===== config.mk =====
export PLATFORM = ihp-sg13g2
export DESIGN_NAME = shift_arbiter_flat
export DESIGN_NICKNAME = d
export VERILOG_FILES = /design/src/rtl/shift_arbiter_if.sv /design/src/rtl/shift_arbiter.sv /design/src/flat_wrapper.sv
export SDC_FILE = /design/constraint.sdc
export NUM_CORES = 1
export LEC_CHECK = 0
export BUFFER_PORTS_ARGS = -buffer_cell sg13g2_buf_2
export CAP_MARGIN = 20
export CORE_MARGIN = 20
export CORE_UTILIZATION = 25
export CTS_BUF_LIST = sg13g2_buf_8
export DETAILED_ROUTE_END_ITERATION = 16
export PLACE_DENSITY = 0.48
export SLEW_MARGIN = 20
export SYNTH_ARGS = -nofsm -noshare
export SYNTH_HDL_FRONTEND = slang
export SYNTH_SLANG_ARGS = --single-unit
export TNS_END_PERCENT = 20

===== constraint.sdc =====
create_clock -name clk -period 1.1 [get_ports clk]
set_input_delay 0.055 -clock clk [delete_from_list [all_inputs] [get_ports clk]]
set_output_delay 0.055 -clock clk [all_outputs]
set_load 0.005 [all_outputs]

===== src/rtl/shift_arbiter_if.sv =====
// Request, response and shifter-side signals of the shift arbiter, grouped so
// the arbiter and its environment connect through a single port.
interface shift_arbiter_if;
  logic [1:0]  req_valid;
  logic [1:0]  req_ready;
  logic [2:0]  req_op0;
  logic [2:0]  req_op1;
  logic [31:0] req_a0;
  logic [31:0] req_a1;
  logic [4:0]  req_amt0;
  logic [4:0]  req_amt1;
  logic [1:0]  resp_valid;
  logic [1:0]  resp_ready;
  logic [31:0] resp_data;
  logic [2:0]  sh_op;
  logic [31:0] sh_a;
  logic [4:0]  sh_amt;
  logic [31:0] sh_result;

  modport slave (
    input  req_valid, req_op0, req_op1, req_a0, req_a1, req_amt0, req_amt1,
    input  resp_ready, sh_result,
    output req_ready, resp_valid, resp_data, sh_op, sh_a, sh_amt
  );

  modport master (
    output req_valid, req_op0, req_op1, req_a0, req_a1, req_amt0, req_amt1,
    output resp_ready, sh_result,
    input  req_ready, resp_valid, resp_data, sh_op, sh_a, sh_amt
  );
endinterface


===== src/rtl/shift_arbiter.sv =====
// Round-robin arbiter sharing one combinational shifter between the execute
// stage (port 0) and the debug port (port 1), with a settle-time counter.
module shift_arbiter #(
  parameter int unsigned SH_LAT = 1
) (
  input  logic            clk,
  input  logic            rst,
  shift_arbiter_if.slave  bus,
  output logic            busy
);

  typedef enum logic [1:0] {IDLE, WAIT, RESP} state_t;

  localparam logic [3:0] CNT_INIT = 4'(SH_LAT - 1);

  state_t      state;
  state_t      state_nxt;
  logic        last_grant;
  logic        owner;
  logic        grant;
  logic        accept;
  logic        capture;
  logic [3:0]  cnt;

  // A lone requester always wins; on a tie the port not served last wins.
  always_comb begin
    grant = bus.req_valid[1];
    if (bus.req_valid == 2'b11) begin
      grant = ~last_grant;
    end
  end

  always_comb begin
    state_nxt      = state;
    bus.req_ready  = 2'b00;
    bus.resp_valid = 2'b00;
    accept         = 1'b0;
    capture        = 1'b0;
    busy           = (state != IDLE);
    case (state)
      IDLE: begin
        bus.req_ready = grant ? {bus.req_valid[1], 1'b0} : {1'b0, bus.req_valid[0]};
        accept        = |bus.req_ready;
        if (accept) begin
          state_nxt = WAIT;
        end
      end
      WAIT: begin
        if (cnt == 4'd0) begin
          capture   = 1'b1;
          state_nxt = RESP;
        end
      end
      RESP: begin
        bus.resp_valid = owner ? 2'b10 : 2'b01;
        if (bus.resp_ready[owner]) begin
          state_nxt = IDLE;
        end
      end
      default: state_nxt = IDLE;
    endcase
  end

  always_ff @(posedge clk or negedge rst) begin
    if (!rst) begin
      state <= IDLE;
    end else begin
      state <= state_nxt;
    end
  end

  // last_grant resets to 1 so port 0 takes the first tie after reset.
  always_ff @(posedge clk or negedge rst) begin
    if (!rst) begin
      bus.sh_op     <= 3'd0;
      bus.sh_a      <= 32'd0;
      bus.sh_amt    <= 5'd0;
      bus.resp_data <= 32'd0;
      last_grant    <= 1'b1;
      owner         <= 1'b0;
      cnt           <= 4'd0;
    end else if (accept) begin
      bus.sh_op  <= grant ? bus.req_op1  : bus.req_op0;
      bus.sh_a   <= grant ? bus.req_a1   : bus.req_a0;
      bus.sh_amt <= grant ? bus.req_amt1 : bus.req_amt0;
      last_grant <= grant;
      owner      <= grant;
      cnt        <= CNT_INIT;
    end else if (capture) begin
      bus.resp_data <= bus.sh_result;
    end else if (state == WAIT) begin
      cnt <= cnt - 4'd1;
    end
  end

endmodule


===== src/flat_wrapper.sv =====
// flat-port wrapper written by rule: the top's interface ports become plain ports
module shift_arbiter_flat 
#(
  parameter int unsigned SH_LAT = 1
)
  (clk, rst, busy, bus_req_valid, bus_req_op0, bus_req_op1, bus_req_a0, bus_req_a1, bus_req_amt0, bus_req_amt1, bus_resp_ready, bus_sh_result, bus_req_ready, bus_resp_valid, bus_resp_data, bus_sh_op, bus_sh_a, bus_sh_amt);
  shift_arbiter_if bus_i ();
  input  logic clk;
  input  logic rst;
  output logic busy;
  input wire logic [$bits(bus_i.req_valid)-1:0] bus_req_valid;
  input wire logic [$bits(bus_i.req_op0)-1:0] bus_req_op0;
  input wire logic [$bits(bus_i.req_op1)-1:0] bus_req_op1;
  input wire logic [$bits(bus_i.req_a0)-1:0] bus_req_a0;
  input wire logic [$bits(bus_i.req_a1)-1:0] bus_req_a1;
  input wire logic [$bits(bus_i.req_amt0)-1:0] bus_req_amt0;
  input wire logic [$bits(bus_i.req_amt1)-1:0] bus_req_amt1;
  input wire logic [$bits(bus_i.resp_ready)-1:0] bus_resp_ready;
  input wire logic [$bits(bus_i.sh_result)-1:0] bus_sh_result;
  output wire logic [$bits(bus_i.req_ready)-1:0] bus_req_ready;
  output wire logic [$bits(bus_i.resp_valid)-1:0] bus_resp_valid;
  output wire logic [$bits(bus_i.resp_data)-1:0] bus_resp_data;
  output wire logic [$bits(bus_i.sh_op)-1:0] bus_sh_op;
  output wire logic [$bits(bus_i.sh_a)-1:0] bus_sh_a;
  output wire logic [$bits(bus_i.sh_amt)-1:0] bus_sh_amt;
  assign bus_i.req_valid = bus_req_valid;
  assign bus_i.req_op0 = bus_req_op0;
  assign bus_i.req_op1 = bus_req_op1;
  assign bus_i.req_a0 = bus_req_a0;
  assign bus_i.req_a1 = bus_req_a1;
  assign bus_i.req_amt0 = bus_req_amt0;
  assign bus_i.req_amt1 = bus_req_amt1;
  assign bus_i.resp_ready = bus_resp_ready;
  assign bus_i.sh_result = bus_sh_result;
  assign bus_req_ready = bus_i.req_ready;
  assign bus_resp_valid = bus_i.resp_valid;
  assign bus_resp_data = bus_i.resp_data;
  assign bus_sh_op = bus_i.sh_op;
  assign bus_sh_a = bus_i.sh_a;
  assign bus_sh_amt = bus_i.sh_amt;
  shift_arbiter #(.SH_LAT(SH_LAT)) u_core (.clk(clk), .rst(rst), .bus(bus_i), .busy(busy));
endmodule

# Word level (Yosys, flattened, before mapping)
# Index checks and enable logic that the tools add are counted.
dict set report totals {
  reg_bits 80
  in_bits 118
  word_cells 47
}
dict set report classes {
  add_sub_neg 1
  order_cmp 1
  n_eq_ne 7
  n_mux 20
  bitwise 2
  n_reduce_logical 8
}
# op count
set ops {}
lappend ops {{32-bit 2-to-1 mux} 1}
lappend ops {{2-bit 2-to-1 mux} 7}
lappend ops {{4-bit 2-to-1 mux} 3}
lappend ops {{2-bit by 1-bit inequality test with 1-bit output (second input constant)} 4}
lappend ops {{1-bit 2-to-1 mux} 6}
lappend ops {{2-bit case mux with 3 select lines} 1}
lappend ops {{5-bit 2-to-1 mux} 1}
lappend ops {{2-bit == test (second input constant)} 2}
lappend ops {{4-bit zero test} 1}
lappend ops {{2-bit AND reduction} 2}
lappend ops {{2-bit nonzero test} 2}
lappend ops {{4-bit by 1-bit subtractor with 4-bit output (second input constant)} 1}
lappend ops {{3-bit 2-to-1 mux} 1}
lappend ops {{3-bit AND reduction} 1}
lappend ops {{2-bit by 1-bit == test with 1-bit output (second input constant)} 1}
lappend ops {{2-bit zero test} 1}
lappend ops {{1-bit by 2-bit < comparator with 1-bit output (second input constant)} 1}
lappend ops {{1-bit inverter} 2}
lappend ops {{2-bit OR reduction} 1}

# Logic depth before layout (Yosys ltp)
# Gate-level depths: netlist of the first run.
dict set report depth {
  word_depth 7
  ltp_mapped 6
  ltp_nobuf 4
}

# Worst setup path after synthesis of the first run
# OpenSTA, ideal clock, no wires.
dict set report synth_path {
  path_kind {register to register}
  startpoint {register u_core.cnt[0]}
  endpoint {register, netlist name u_core.bus.resp_data[10]}
  setup_ps 118
  arrival_ps 779
  slack_ps 203
  stages_incl_launch_ff 6
  period_less_slack_ps 897
  cell_sequence {dfrbpq_1 -> nor4_2 -> nand2b_1 -> buf_8 -> buf_16 -> mux2_1}
}
dict set report synth_via {
  elab_chain_len 4
}
# item line
set synth_lines {}
lappend synth_lines {{start, declared} shift_arbiter.sv:23} ;# logic [3:0] cnt;
lappend synth_lines {{start signal, assigned} shift_arbiter.sv:92} ;# cnt <= cnt - 4'd1;
lappend synth_lines {{4-bit zero test} shift_arbiter.sv:49} ;# if (cnt == 4'd0) begin
lappend synth_lines {{1-bit 2-to-1 mux} shift_arbiter.sv:49}
lappend synth_lines {{1-bit 2-to-1 mux} shift_arbiter.sv:40} ;# case (state)
lappend synth_lines {{2-bit AND reduction (no source line)} n/a}
# Every way passes these cells.
# A chain may end at the register's enable or synchronous reset.

# Final worst setup path of the first run
dict set report layout_path {
  startpoint {register u_core.state[0]}
  endpoint {register, netlist name u_core.bus.sh_a[29]}
}
dict set report layout_via {
  elab_chain_len 2
}
# item line
set layout_lines {}
lappend layout_lines {{start, declared} shift_arbiter.sv:16} ;# state_t state;
lappend layout_lines {{start signal, assigned} shift_arbiter.sv:68} ;# state <= state_nxt;
lappend layout_lines {{2-bit zero test} shift_arbiter.sv:40}
lappend layout_lines {{1-bit 2-to-1 mux} shift_arbiter.sv:40}
# Every way passes these cells.

==> results.ini, run 1 <==
[detailed_routing]
ant_nets = 0
num_vias = 3779
via_per_inst = 5.96
drt-metal2-wl_um = 10300
drt_iter0_drc = 194
wl_metal3_um = 9600
drtPass1Iterations = 4
dr_wl_metal4_um = 305
wire_per_inst_um = 31.9
drc_errors = 0
wl_um = 20200

[cells_and_area]
fin_area_sq_um = 9820
drive_above_1_share_pct = 39.0
area_delta_synth_final_pct = 39.5
nFillCells = 1755
nets = 754
final_common_cell = buf_2
diodes = 0
final_cell_mix = 213 x buf_2, 80 x dfrbpq_1, 58 x nand4_1

[worst_setup_path]
crit_path_end_kind = flop
critPathSlowestCell = dfrbpq_1
reg2reg_from = u_core.state[0]
rrSetupSlack_ns = 0.06
worstSetupPathType = reg -> reg
path_delay_family = buffers and inverters
critical_path_arrival_ns = 1.15
cp_data_required_time_ns = 1.21
reg2reg_depth = 6
cpPeakStageDelay_ns = 0.19
cp_common_cell = buf_2
crit_path_cell_trace = nor2_2, buf_2, buf_4, buf_2, nand4_1, nand3_1
worst-path-buf-inv = 3
worst-path-max-fanout = 8
worstSetupStartpointType = flop
r2r_end = u_core.bus.sh_a[29]

[floorplanning]
fp-row-count = 43
design.core.area_sq_um = 27200
die_w_um = 208
die_y_um = 208
start_util_pct = 25.9
nWellTaps = 0
die-area_sq_um = 43200
ios = 195

[worst_hold_path]
hp-class = in -> reg
worstHoldEndpoint = u_core.bus.sh_a[11]
hp-start = bus_req_a0[11]
holdPathStages = 3

[synthesis]
ys_seq_elements = 80
ys_warn_count = 1
synthCells = 364
ys_seq_area_share_pct = 55.7
avgSynthCellArea_sq_um = 19.3
yosysTopAreaCell = dfrbpq_1
syn_nets = 482
post-synth-top-area-fraction_pct = 55.7
yosysUniqueCellTypes = 30
netlist_area_sq_um = 7040
synthTopCellsByArea = dfrbpq_1 56%, nand4_1 9.0%, mux2_1 8.0%

[job]
maxCapViolCount = 0

[sta]
grt_setup_unrepaired = yes
hold_viol = 0
fin_worst_skew_ns = 0.00527
worstMarginPinSlew_ns = 0.286
setup_viol = 0
drv_fanout = 1
maxSlewHeadroom_pct = 88.6
min_period_ns = 1.04
tns_ns = 0
slew_viol_final = 0
fmax_mhz = 961
finalCritPeriodShare_pct = 94.6

[global_routing]
overflow = 0
track_usage_pct = 6.19
grt_max_degree = 17
grt_pass1_wl_um = 29100
grt_pass1_vias = 4021
antenna_found_initial = 0

[status]
status = finished, violations left
violations = max-fanout violations

[placed_design]
portBuffers = 194
gp_congestion = 0.582
place_hpwl_um = 16600
dpl_cell_area_sq_um = 9010

[clock_tree]
cts_max_level = 4
clkLatencyLatePin_ns = 0.23
cts.clk_slew.worst_paths_ns = 0.03
cts_inserted_buffers = 17
clockBufferDepth = 2
clock_tree.root_cell = buf_8
cts_tree = built
cts_setup_buffers = 0
cts_sinks = 80

[power]
peakVddDrop_mv = 8.98
power_density_nw_per_um2 = 1250
leakage_uw = 1.15

[kinds of logic after synthesis]
kind of cell,share of synthesized area [%]
flops,55.7
buf+inv,7.78
compound gates,10.3
mux,8.56
simple gates,17.7
[final cells by class]
cell class	count	area, sq um	share of cell area, %
clock buffer	17	401	4.08
inverter	17	94.3	0.960
multi-input combinational	227	2590	26.3
sequential	80	3920	39.9
timing repair buffer	293	2830	28.8
[through the flow]
step	total power [uW]	hold WS, ns	std cells	utilization [%]	setup slack [ns]
floorplan	8500	0.152	364	-	0.203
global placement	10300	0.237	592	33.1	0.0840
detailed placement	10400	0.239	593	33.1	-0.0811
CTS	12300	0.000520	621	35.3	0.00483
global route	13000	0.0000134	634	36.1	-0.0286
finish	12200	0.0162	634	36.1	0.0592
[metal layers]
| metal | vias to the layer above | GRT usage [%] | part of all wire (%) |
|---|---|---|---|
| Metal1 | 1966 | - | - |
| Metal2 | 1740 | 14.7 | 51 |
| Metal3 | 73 | 10.5 | 48 |
| Metal4 | 0 | 0 | 1.5 |
| Metal5 | - | 0 | 0 |
[sequential cells by signal, indices dropped and copies added (netlist names)]
| register | cells |
|---|---|
| u_core.bus.resp_data | 32 |
| u_core.bus.sh_a | 32 |
| u_core.bus.sh_amt | 5 |
| u_core.bus.sh_op | 3 |
| u_core.cnt | 4 |
| u_core.last_grant | 1 |
| u_core.owner | 1 |
| u_core.state | 2 |
[what timing repair did]
action | in CTS | in global routing
endpoints found under the hold margin | 11 | 12
hold buffers | 11 | 13
pin swaps | 0 | 1
setup endpoints to repair | 9 | 24
resized for setup | 2 | 5
[how the worst max path moves through the flow]
stage                          from                        to  depth (start not counted)
finish              u_core.state[0]       u_core.bus.sh_a[29]                          6
global route        u_core.state[0]       u_core.bus.sh_a[29]                          6
CTS                 u_core.state[0]       u_core.bus.sh_a[29]                          6
detailed placement  u_core.state[0]       u_core.bus.sh_a[29]                          6
global placement    u_core.state[0]       u_core.bus.sh_a[21]                          5
floorplan             u_core.cnt[0]  u_core.bus.resp_data[10]                          5
[report_power, final]
group / switching [uW] / internal, uW
clock: 751 / 1120
combinational: 1940 / 2120
sequential: 480 / 5830
[cell usage after synthesis]
master    number
dfrbpq_1      80
nand4_1       58
o21ai_1       44
mux2_1        31
nand3_1       29
buf_1         21
inv_1         16
buf_2         14
a221oi_1      11
a22oi_1       11
and2_1        11
nor2_1         5
a21oi_1        4
nand2b_1       4
buf_16         3
nand2_1        3
nor3_1         3
mux2_2         2
nor2b_1        2
or4_1          2
a21o_1         1
buf_4          1
buf_8          1
inv_2          1
nand2b_2       1
nor2_2         1
nor4_1         1
nor4_2         1
or2_1          1
or3_2          1
[worst reg2reg max path, delay by kind of cell, from the launching register on]
| family | cells | stage delay (ns) |
|---|---|---|
| buffers and inverters | 3 | 0.39 |
| AND/OR/NAND/NOR | 3 | 0.35 |
| flip-flops | 1 | 0.19 |
Power figures use the tool's default switching activity.
==> run 2, diff against run 1 <==
--- a/config.mk
+++ b/config.mk
@@ -7,7 +7,6 @@
 export LEC_CHECK = 0
 export BUFFER_PORTS_ARGS = -buffer_cell sg13g2_buf_2
 export CAP_MARGIN = 20
-export CORE_MARGIN = 20
 export CORE_UTILIZATION = 25
 export CTS_BUF_LIST = sg13g2_buf_8
 export DETAILED_ROUTE_END_ITERATION = 16
==> results.ini, run 2 (synthesized netlist as in run 1, its figures left out) <==
[status]
status = finished, violations left
violations = max-fanout violations

[floorplanning]
die_y_um = 203  ; -2.4%
ios = 195  ; unchanged
die-area_sq_um = 41100  ; -4.8%
design.core.area_sq_um = 27900  ; +2.3%
nWellTaps = 0  ; unchanged
start_util_pct = 25.3  ; -0.59 points
fp-row-count = 44  ; +2.3%
die_w_um = 203  ; -2.4%

[sta]
finalCritPeriodShare_pct = 94.2  ; -0.39 points
worstMarginPinSlew_ns = 0.249  ; -0.0374 ns
fmax_mhz = 965  ; +0.42%
slew_viol_final = 0  ; unchanged
drv_fanout = 1  ; unchanged
setup_viol = 0  ; unchanged
tns_ns = 0  ; unchanged
maxSlewHeadroom_pct = 90.1  ; +1.5 points
hold_viol = 0  ; unchanged
min_period_ns = 1.04  ; -0.00431 ns
grt_setup_unrepaired = yes
layout_setup_ws_ns = 0.0635  ; +0.00431 ns
fin_worst_skew_ns = 0.00609  ; +0.000823 ns

[clock_tree]
clockBufferDepth = 2  ; unchanged
cts_max_level = 4  ; unchanged
clkLatencyLatePin_ns = 0.23  ; about the same
cts_sinks = 80  ; unchanged
cts_inserted_buffers = 17  ; unchanged
cts.clk_slew.worst_paths_ns = 0.03  ; about the same
cts_tree = built
clock_tree.root_cell = buf_8

[worst_hold_path]
hp-start = bus_req_a0[11]
hp-class = in -> reg
holdPathStages = 3  ; unchanged
worstHoldEndpoint = u_core.bus.sh_a[11]

[detailed_routing]
drtPass1Iterations = 4  ; unchanged
num_vias = 3791  ; +0.32%
ant_nets = 0  ; unchanged
drc_errors = 0  ; unchanged
wire_per_inst_um = 31.1  ; -2.5%
via_per_inst = 5.87  ; -1.5%
wl_um = 20100  ; -0.65%
dr_wl_metal4_um = 561  ; +84%
drt_iter0_drc = 222  ; +14%
wl_metal3_um = 9260  ; -3.5%
maxUsedRoutingLayer = Metal4
drt-metal2-wl_um = 10200  ; -0.49%

[worst_setup_path]
crit_path_cell_trace = nor4_2, nand2b_1, buf_4, buf_2, mux2_1
critical_path_arrival_ns = 1.15  ; about the same
reg2reg_depth = 5  ; -1
crit_path_end_kind = flop
worstSetupPathType = reg -> reg
worstSetupStartpointType = flop
critPathSlowestCell = dfrbpq_1
crit_start = u_core.cnt[1]
reg2reg_from = u_core.cnt[1]
cpPeakStageDelay_ns = 0.23  ; +0.04 ns
rrSetupSlack_ns = 0.06  ; about the same
worst-path-max-fanout = 8  ; unchanged
cp_data_required_time_ns = 1.22  ; about the same
r2r_end = u_core.bus.resp_data[15]

[cells_and_area]
nets = 766  ; +1.6%
diodes = 0  ; unchanged
area_delta_synth_final_pct = 42.2
fin_cells = 646  ; +1.9%
final_common_cell = buf_2
reg_top3 = u_core.bus.resp_data x32, u_core.bus.sh_a x32, u_core.bus.sh_amt x5
nFillCells = 1796  ; +2.3%
drive_above_1_share_pct = 38.5  ; -0.41 points
final_cell_mix = 212 x buf_2, 80 x dfrbpq_1, 58 x nand4_1

[global_routing]
grt_pass1_vias = 4030  ; +0.22%
grt_max_degree = 17  ; unchanged
overflow = 0  ; unchanged
track_usage_pct = 6.46  ; +0.27 points
antenna_found_initial = 0  ; unchanged
grt_pass1_wl_um = 29500  ; +1.4%

[power]
peakVddDrop_mv = 8.86  ; -1.3%
power_density_nw_per_um2 = 1230  ; -1.2%
leakage_uw = 1.18  ; +2.8%

[job]
maxCapViolCount = 0  ; unchanged

[placed_design]
portBuffers = 194  ; unchanged
place_hpwl_um = 16200  ; -2.3%
place_ws_ns = -0.0116  ; +0.0695 ns
dp_cells = 595  ; +0.34%
gp_congestion = 0.579  ; -0.52%

-- run 2: cell count changes in the layout (fill, tap and decap cells not counted), sizes merged --
cell / previous run / this run
buf: 286 / 290
dlygate4sd3: 24 / 32
-- run 2: worst max path at each step --
stage | endpoint | slack (ns) | depth (start not counted)
final | u_core.bus.resp_data[15] | 0.06 | 5
after global routing | busy | -0.005 | 5
after CTS | bus_req_ready[0] | -0.006 | 5
after detailed placement | u_core.bus.sh_a[3] | -0.01 | 6
after global placement | u_core.bus.resp_data[2] | 0.04 | 5
after floorplan | u_core.bus.resp_data[10] | 0.20 | 5
-- run 2: layout make-up --
cell class / instances / area, sq um / area share, %
inverter: 17 / 98.0 / 0.978
multi-input combinational: 227 / 2590 / 25.9
clock buffer: 17 / 401 / 4.00
sequential: 80 / 3920 / 39.1
timing repair buffer: 305 / 3010 / 30.0
-- run 2: metrics by stage --
stage	util, %	hold WS [ns]	power (uW)	cell area (sq um)
floorplan	-	0.152	8500	7040
global placement	32.5	0.239	10400	9050
detailed placement	32.5	0.238	10400	9050
CTS	35.6	0.000399	12400	9910
global route	35.9	0.000614	13100	10000
finish	35.9	0.0114	12300	10000
-- run 2: critical path, delay by kind of cell, from the launching register on --
| family | cells | cell delay [ns] |
|---|---|---|
| AND/OR/NAND/NOR | 2 | 0.28 |
| buffers and inverters | 2 | 0.25 |
| multiplexers | 1 | 0.16 |
| flip-flops | 1 | 0.23 |
-- run 2: repair_timing --
action / in CTS / in global routing
pin swaps: 0 / 1
hold buffers: 28 / 4
setup buffers: 0 / 2
setup endpoints to repair: 8 / 16
endpoints found under the hold margin: 28 / 4
resized for setup: 2 / 5
-- run 2: routing by layer --
layer | vias to the layer above | GRT usage [%]
Metal2 | 1694 | 15.6
Metal3 | 106 | 10.6
Metal1 | 1991 | -
Metal4 | 0 | 0.162
Metal5 | - | 0
-- run 2: power breakdown --
part           switching (uW)  internal, uW
logic                    1940          2220
clock network             752          1120
registers                 467          5830
total                    3160          9180
==> run 3, diff against run 2 <==
--- a/config.mk
+++ b/config.mk
@@ -7,6 +7,7 @@
 export LEC_CHECK = 0
 export BUFFER_PORTS_ARGS = -buffer_cell sg13g2_buf_2
 export CAP_MARGIN = 20
+export CORE_ASPECT_RATIO = 0.75
 export CORE_UTILIZATION = 25
 export CTS_BUF_LIST = sg13g2_buf_8
 export DETAILED_ROUTE_END_ITERATION = 16
==> results.ini, run 3 (synthesized netlist as in run 1, its figures left out) <==
[status]
status = finished, violations left
violations = max-fanout violations

[worst_setup_path]
reg2reg_from = u_core.cnt[0]
endpoint = u_core.bus.resp_data[2]
crit_path_cell_trace = nor4_2, nand2b_1, buf_4, buf_1, mux2_1
rrSetupSlack_ns = 0.09  ; +0.03 ns
crit_cells = 5  ; unchanged
critPathSlowestCell = dfrbpq_1
crit_start = u_core.cnt[0]
path_delay_family = simple AND/OR/NAND/NOR gates
r2r_end = u_core.bus.resp_data[2]
worst-path-max-fanout = 8  ; unchanged
cpPeakStageDelay_ns = 0.18  ; -0.05 ns
critical_path_arrival_ns = 1.12  ; -0.03 ns
worstSetupStartpointType = flop
worstSetupPathType = reg -> reg
cp_data_required_time_ns = 1.21  ; about the same
worst-path-buf-inv = 2  ; unchanged
reg2reg_depth = 5  ; unchanged
crit_path_end_kind = flop

[sta]
slew_viol_final = 0  ; unchanged
grt_setup_unrepaired = yes
fmax_mhz = 990  ; +2.6%
maxSlewHeadroom_pct = 88.9  ; -1.2 points
min_period_ns = 1.01  ; -0.0263 ns
worstMarginPinSlew_ns = 0.279  ; +0.0296 ns
finalCritPeriodShare_pct = 91.8  ; -2.4 points
fin_worst_skew_ns = 0.00360  ; -0.00249 ns
layout_setup_ws_ns = 0.0899  ; +0.0263 ns
hold_viol = 0  ; unchanged
setup_viol = 0  ; unchanged
drv_fanout = 1  ; unchanged

[cells_and_area]
utilization_pct = 35.8  ; -0.12 points
area_delta_synth_final_pct = 41.3
diodes = 0  ; unchanged
drive_above_1_share_pct = 37.4  ; -1.1 points
final_common_cell = buf_2
nets = 769  ; +0.39%
reg_top3 = u_core.bus.resp_data x32, u_core.bus.sh_a x32, u_core.bus.sh_amt x5
final_cell_mix = 211 x buf_2, 80 x dfrbpq_1, 62 x buf_1
fin_cells = 649  ; +0.46%

[floorplanning]
nWellTaps = 0  ; unchanged
fp-row-count = 38  ; -14%
ios = 195  ; unchanged
start_util_pct = 25.3  ; +0.069 points
die_w_um = 229  ; +13%
design.core.area_sq_um = 27800  ; -0.27%
die-area_sq_um = 41300  ; +0.29%
die_y_um = 180  ; -11%

[clock_tree]
cts_sinks = 80  ; unchanged
clockBufferDepth = 2  ; unchanged
cts_inserted_buffers = 17  ; unchanged
cts_max_level = 4  ; unchanged
cts_tree = built
cts.clk_slew.worst_paths_ns = 0.03  ; about the same
clock_tree.root_cell = buf_8
clkLatencyLatePin_ns = 0.23  ; about the same

[detailed_routing]
drc_errors = 0  ; unchanged
drtPass1Iterations = 4  ; unchanged
wire_per_inst_um = 32.1  ; +3.3%
drt_iter0_drc = 186  ; -16%
wl_um = 20800  ; +3.8%
num_vias = 3879  ; +2.3%
via_per_inst = 5.98  ; +1.8%
ant_nets = 0  ; unchanged

[placed_design]
place_hpwl_um = 16900  ; +3.9%
place_ws_ns = 0.00479  ; +0.0163 ns
gp_congestion = 0.555  ; -4.1%
dp_cells = 602  ; +1.2%
portBuffers = 194  ; unchanged

[power]
peakVddDrop_mv = 9.16  ; +3.3%
total_power_uw = 12200  ; -0.86%
power_density_nw_per_um2 = 1230  ; -0.25%
leakage_uw = 1.17  ; -1.3%

[global_routing]
grt_pass1_wl_um = 30500  ; +3.3%
overflow = 0  ; unchanged
antenna_found_initial = 0  ; unchanged
grt_max_degree = 17  ; unchanged
track_usage_pct = 6.58  ; +0.12 points
grt_pass1_vias = 4166  ; +3.4%

[job]
maxCapViolCount = 0  ; unchanged

[worst_hold_path]
hp-class = in -> reg
hp-start = bus_req_a0[10]

[run 3: changes by cell type in the layout (fill, tap and decap cells not counted), sizes merged]
cell	before	now
buf	290	295
dlygate4sd3	32	30
[run 3: worst min path at each step]
stage	slack [ns]	depth (start not counted)	to
final	0.02	3	u_core.bus.sh_a[10]
after global routing	-0.002	2	u_core.bus.resp_data[9]
after CTS	0.00002	2	u_core.bus.resp_data[16]
after detailed placement	0.24	3	u_core.bus.sh_a[7]
after global placement	0.23	3	u_core.bus.sh_a[4]
after floorplan	0.15	0	u_core.bus.resp_data[0]
[run 3: final cells by class]
type | instances | area [sq um]
clock buffers | 17 | 401
flip-flops and latches | 80 | 3920
inverters | 17 | 98.0
repair buffers | 308 | 2940
multi-input cells | 227 | 2590
fillers | 1845 | 17800
[run 3: per-stage QoR]
stage | TNS (ns) | cell area [sq um] | hold slack (ns)
6_report | 0 | 9950 | 0.0215
5_1_grt | -0.00640 | 9950 | -0.00207
4_1_cts | 0 | 9720 | 0.0000158
3_5_place_dp | 0 | 9030 | 0.238
3_3_place_gp | 0 | 9030 | 0.234
2_1_floorplan | 0 | 7040 | 0.152
[run 3: power by group]
group / internal, uW / total [uW] / switching [uW]
clock network: 1120 / 1880 / 757
logic: 2090 / 4030 / 1940
registers: 5840 / 6320 / 481
[run 3: repair_timing]
item	4_1_cts	5_1_grt
setup endpoints to repair	2	23
endpoints found under the hold margin	17	13
gates resized for setup	3	8
hold buffers	17	13
setup buffers	0	0
[run 3: worst reg2reg max path, stage delays in order (launching register included)]
cell and delay, ns:
dfrbpq_1 0.18, nor4_2 0.18, nand2b_1 0.10, buf_4 0.12, buf_1 0.15, mux2_1 0.16
[run 3: per-layer routing]
metal   part of all wire, %  GRT usage [%]  vias up  routed length (um)
Metal5               0.0048              0        -                   1
Metal4                  2.7         0.0104        2                 562
Metal3                   43           10.5       82                8930
Metal2                   54           16.3     1798               11300
Metal1                    -              -     1997                   -
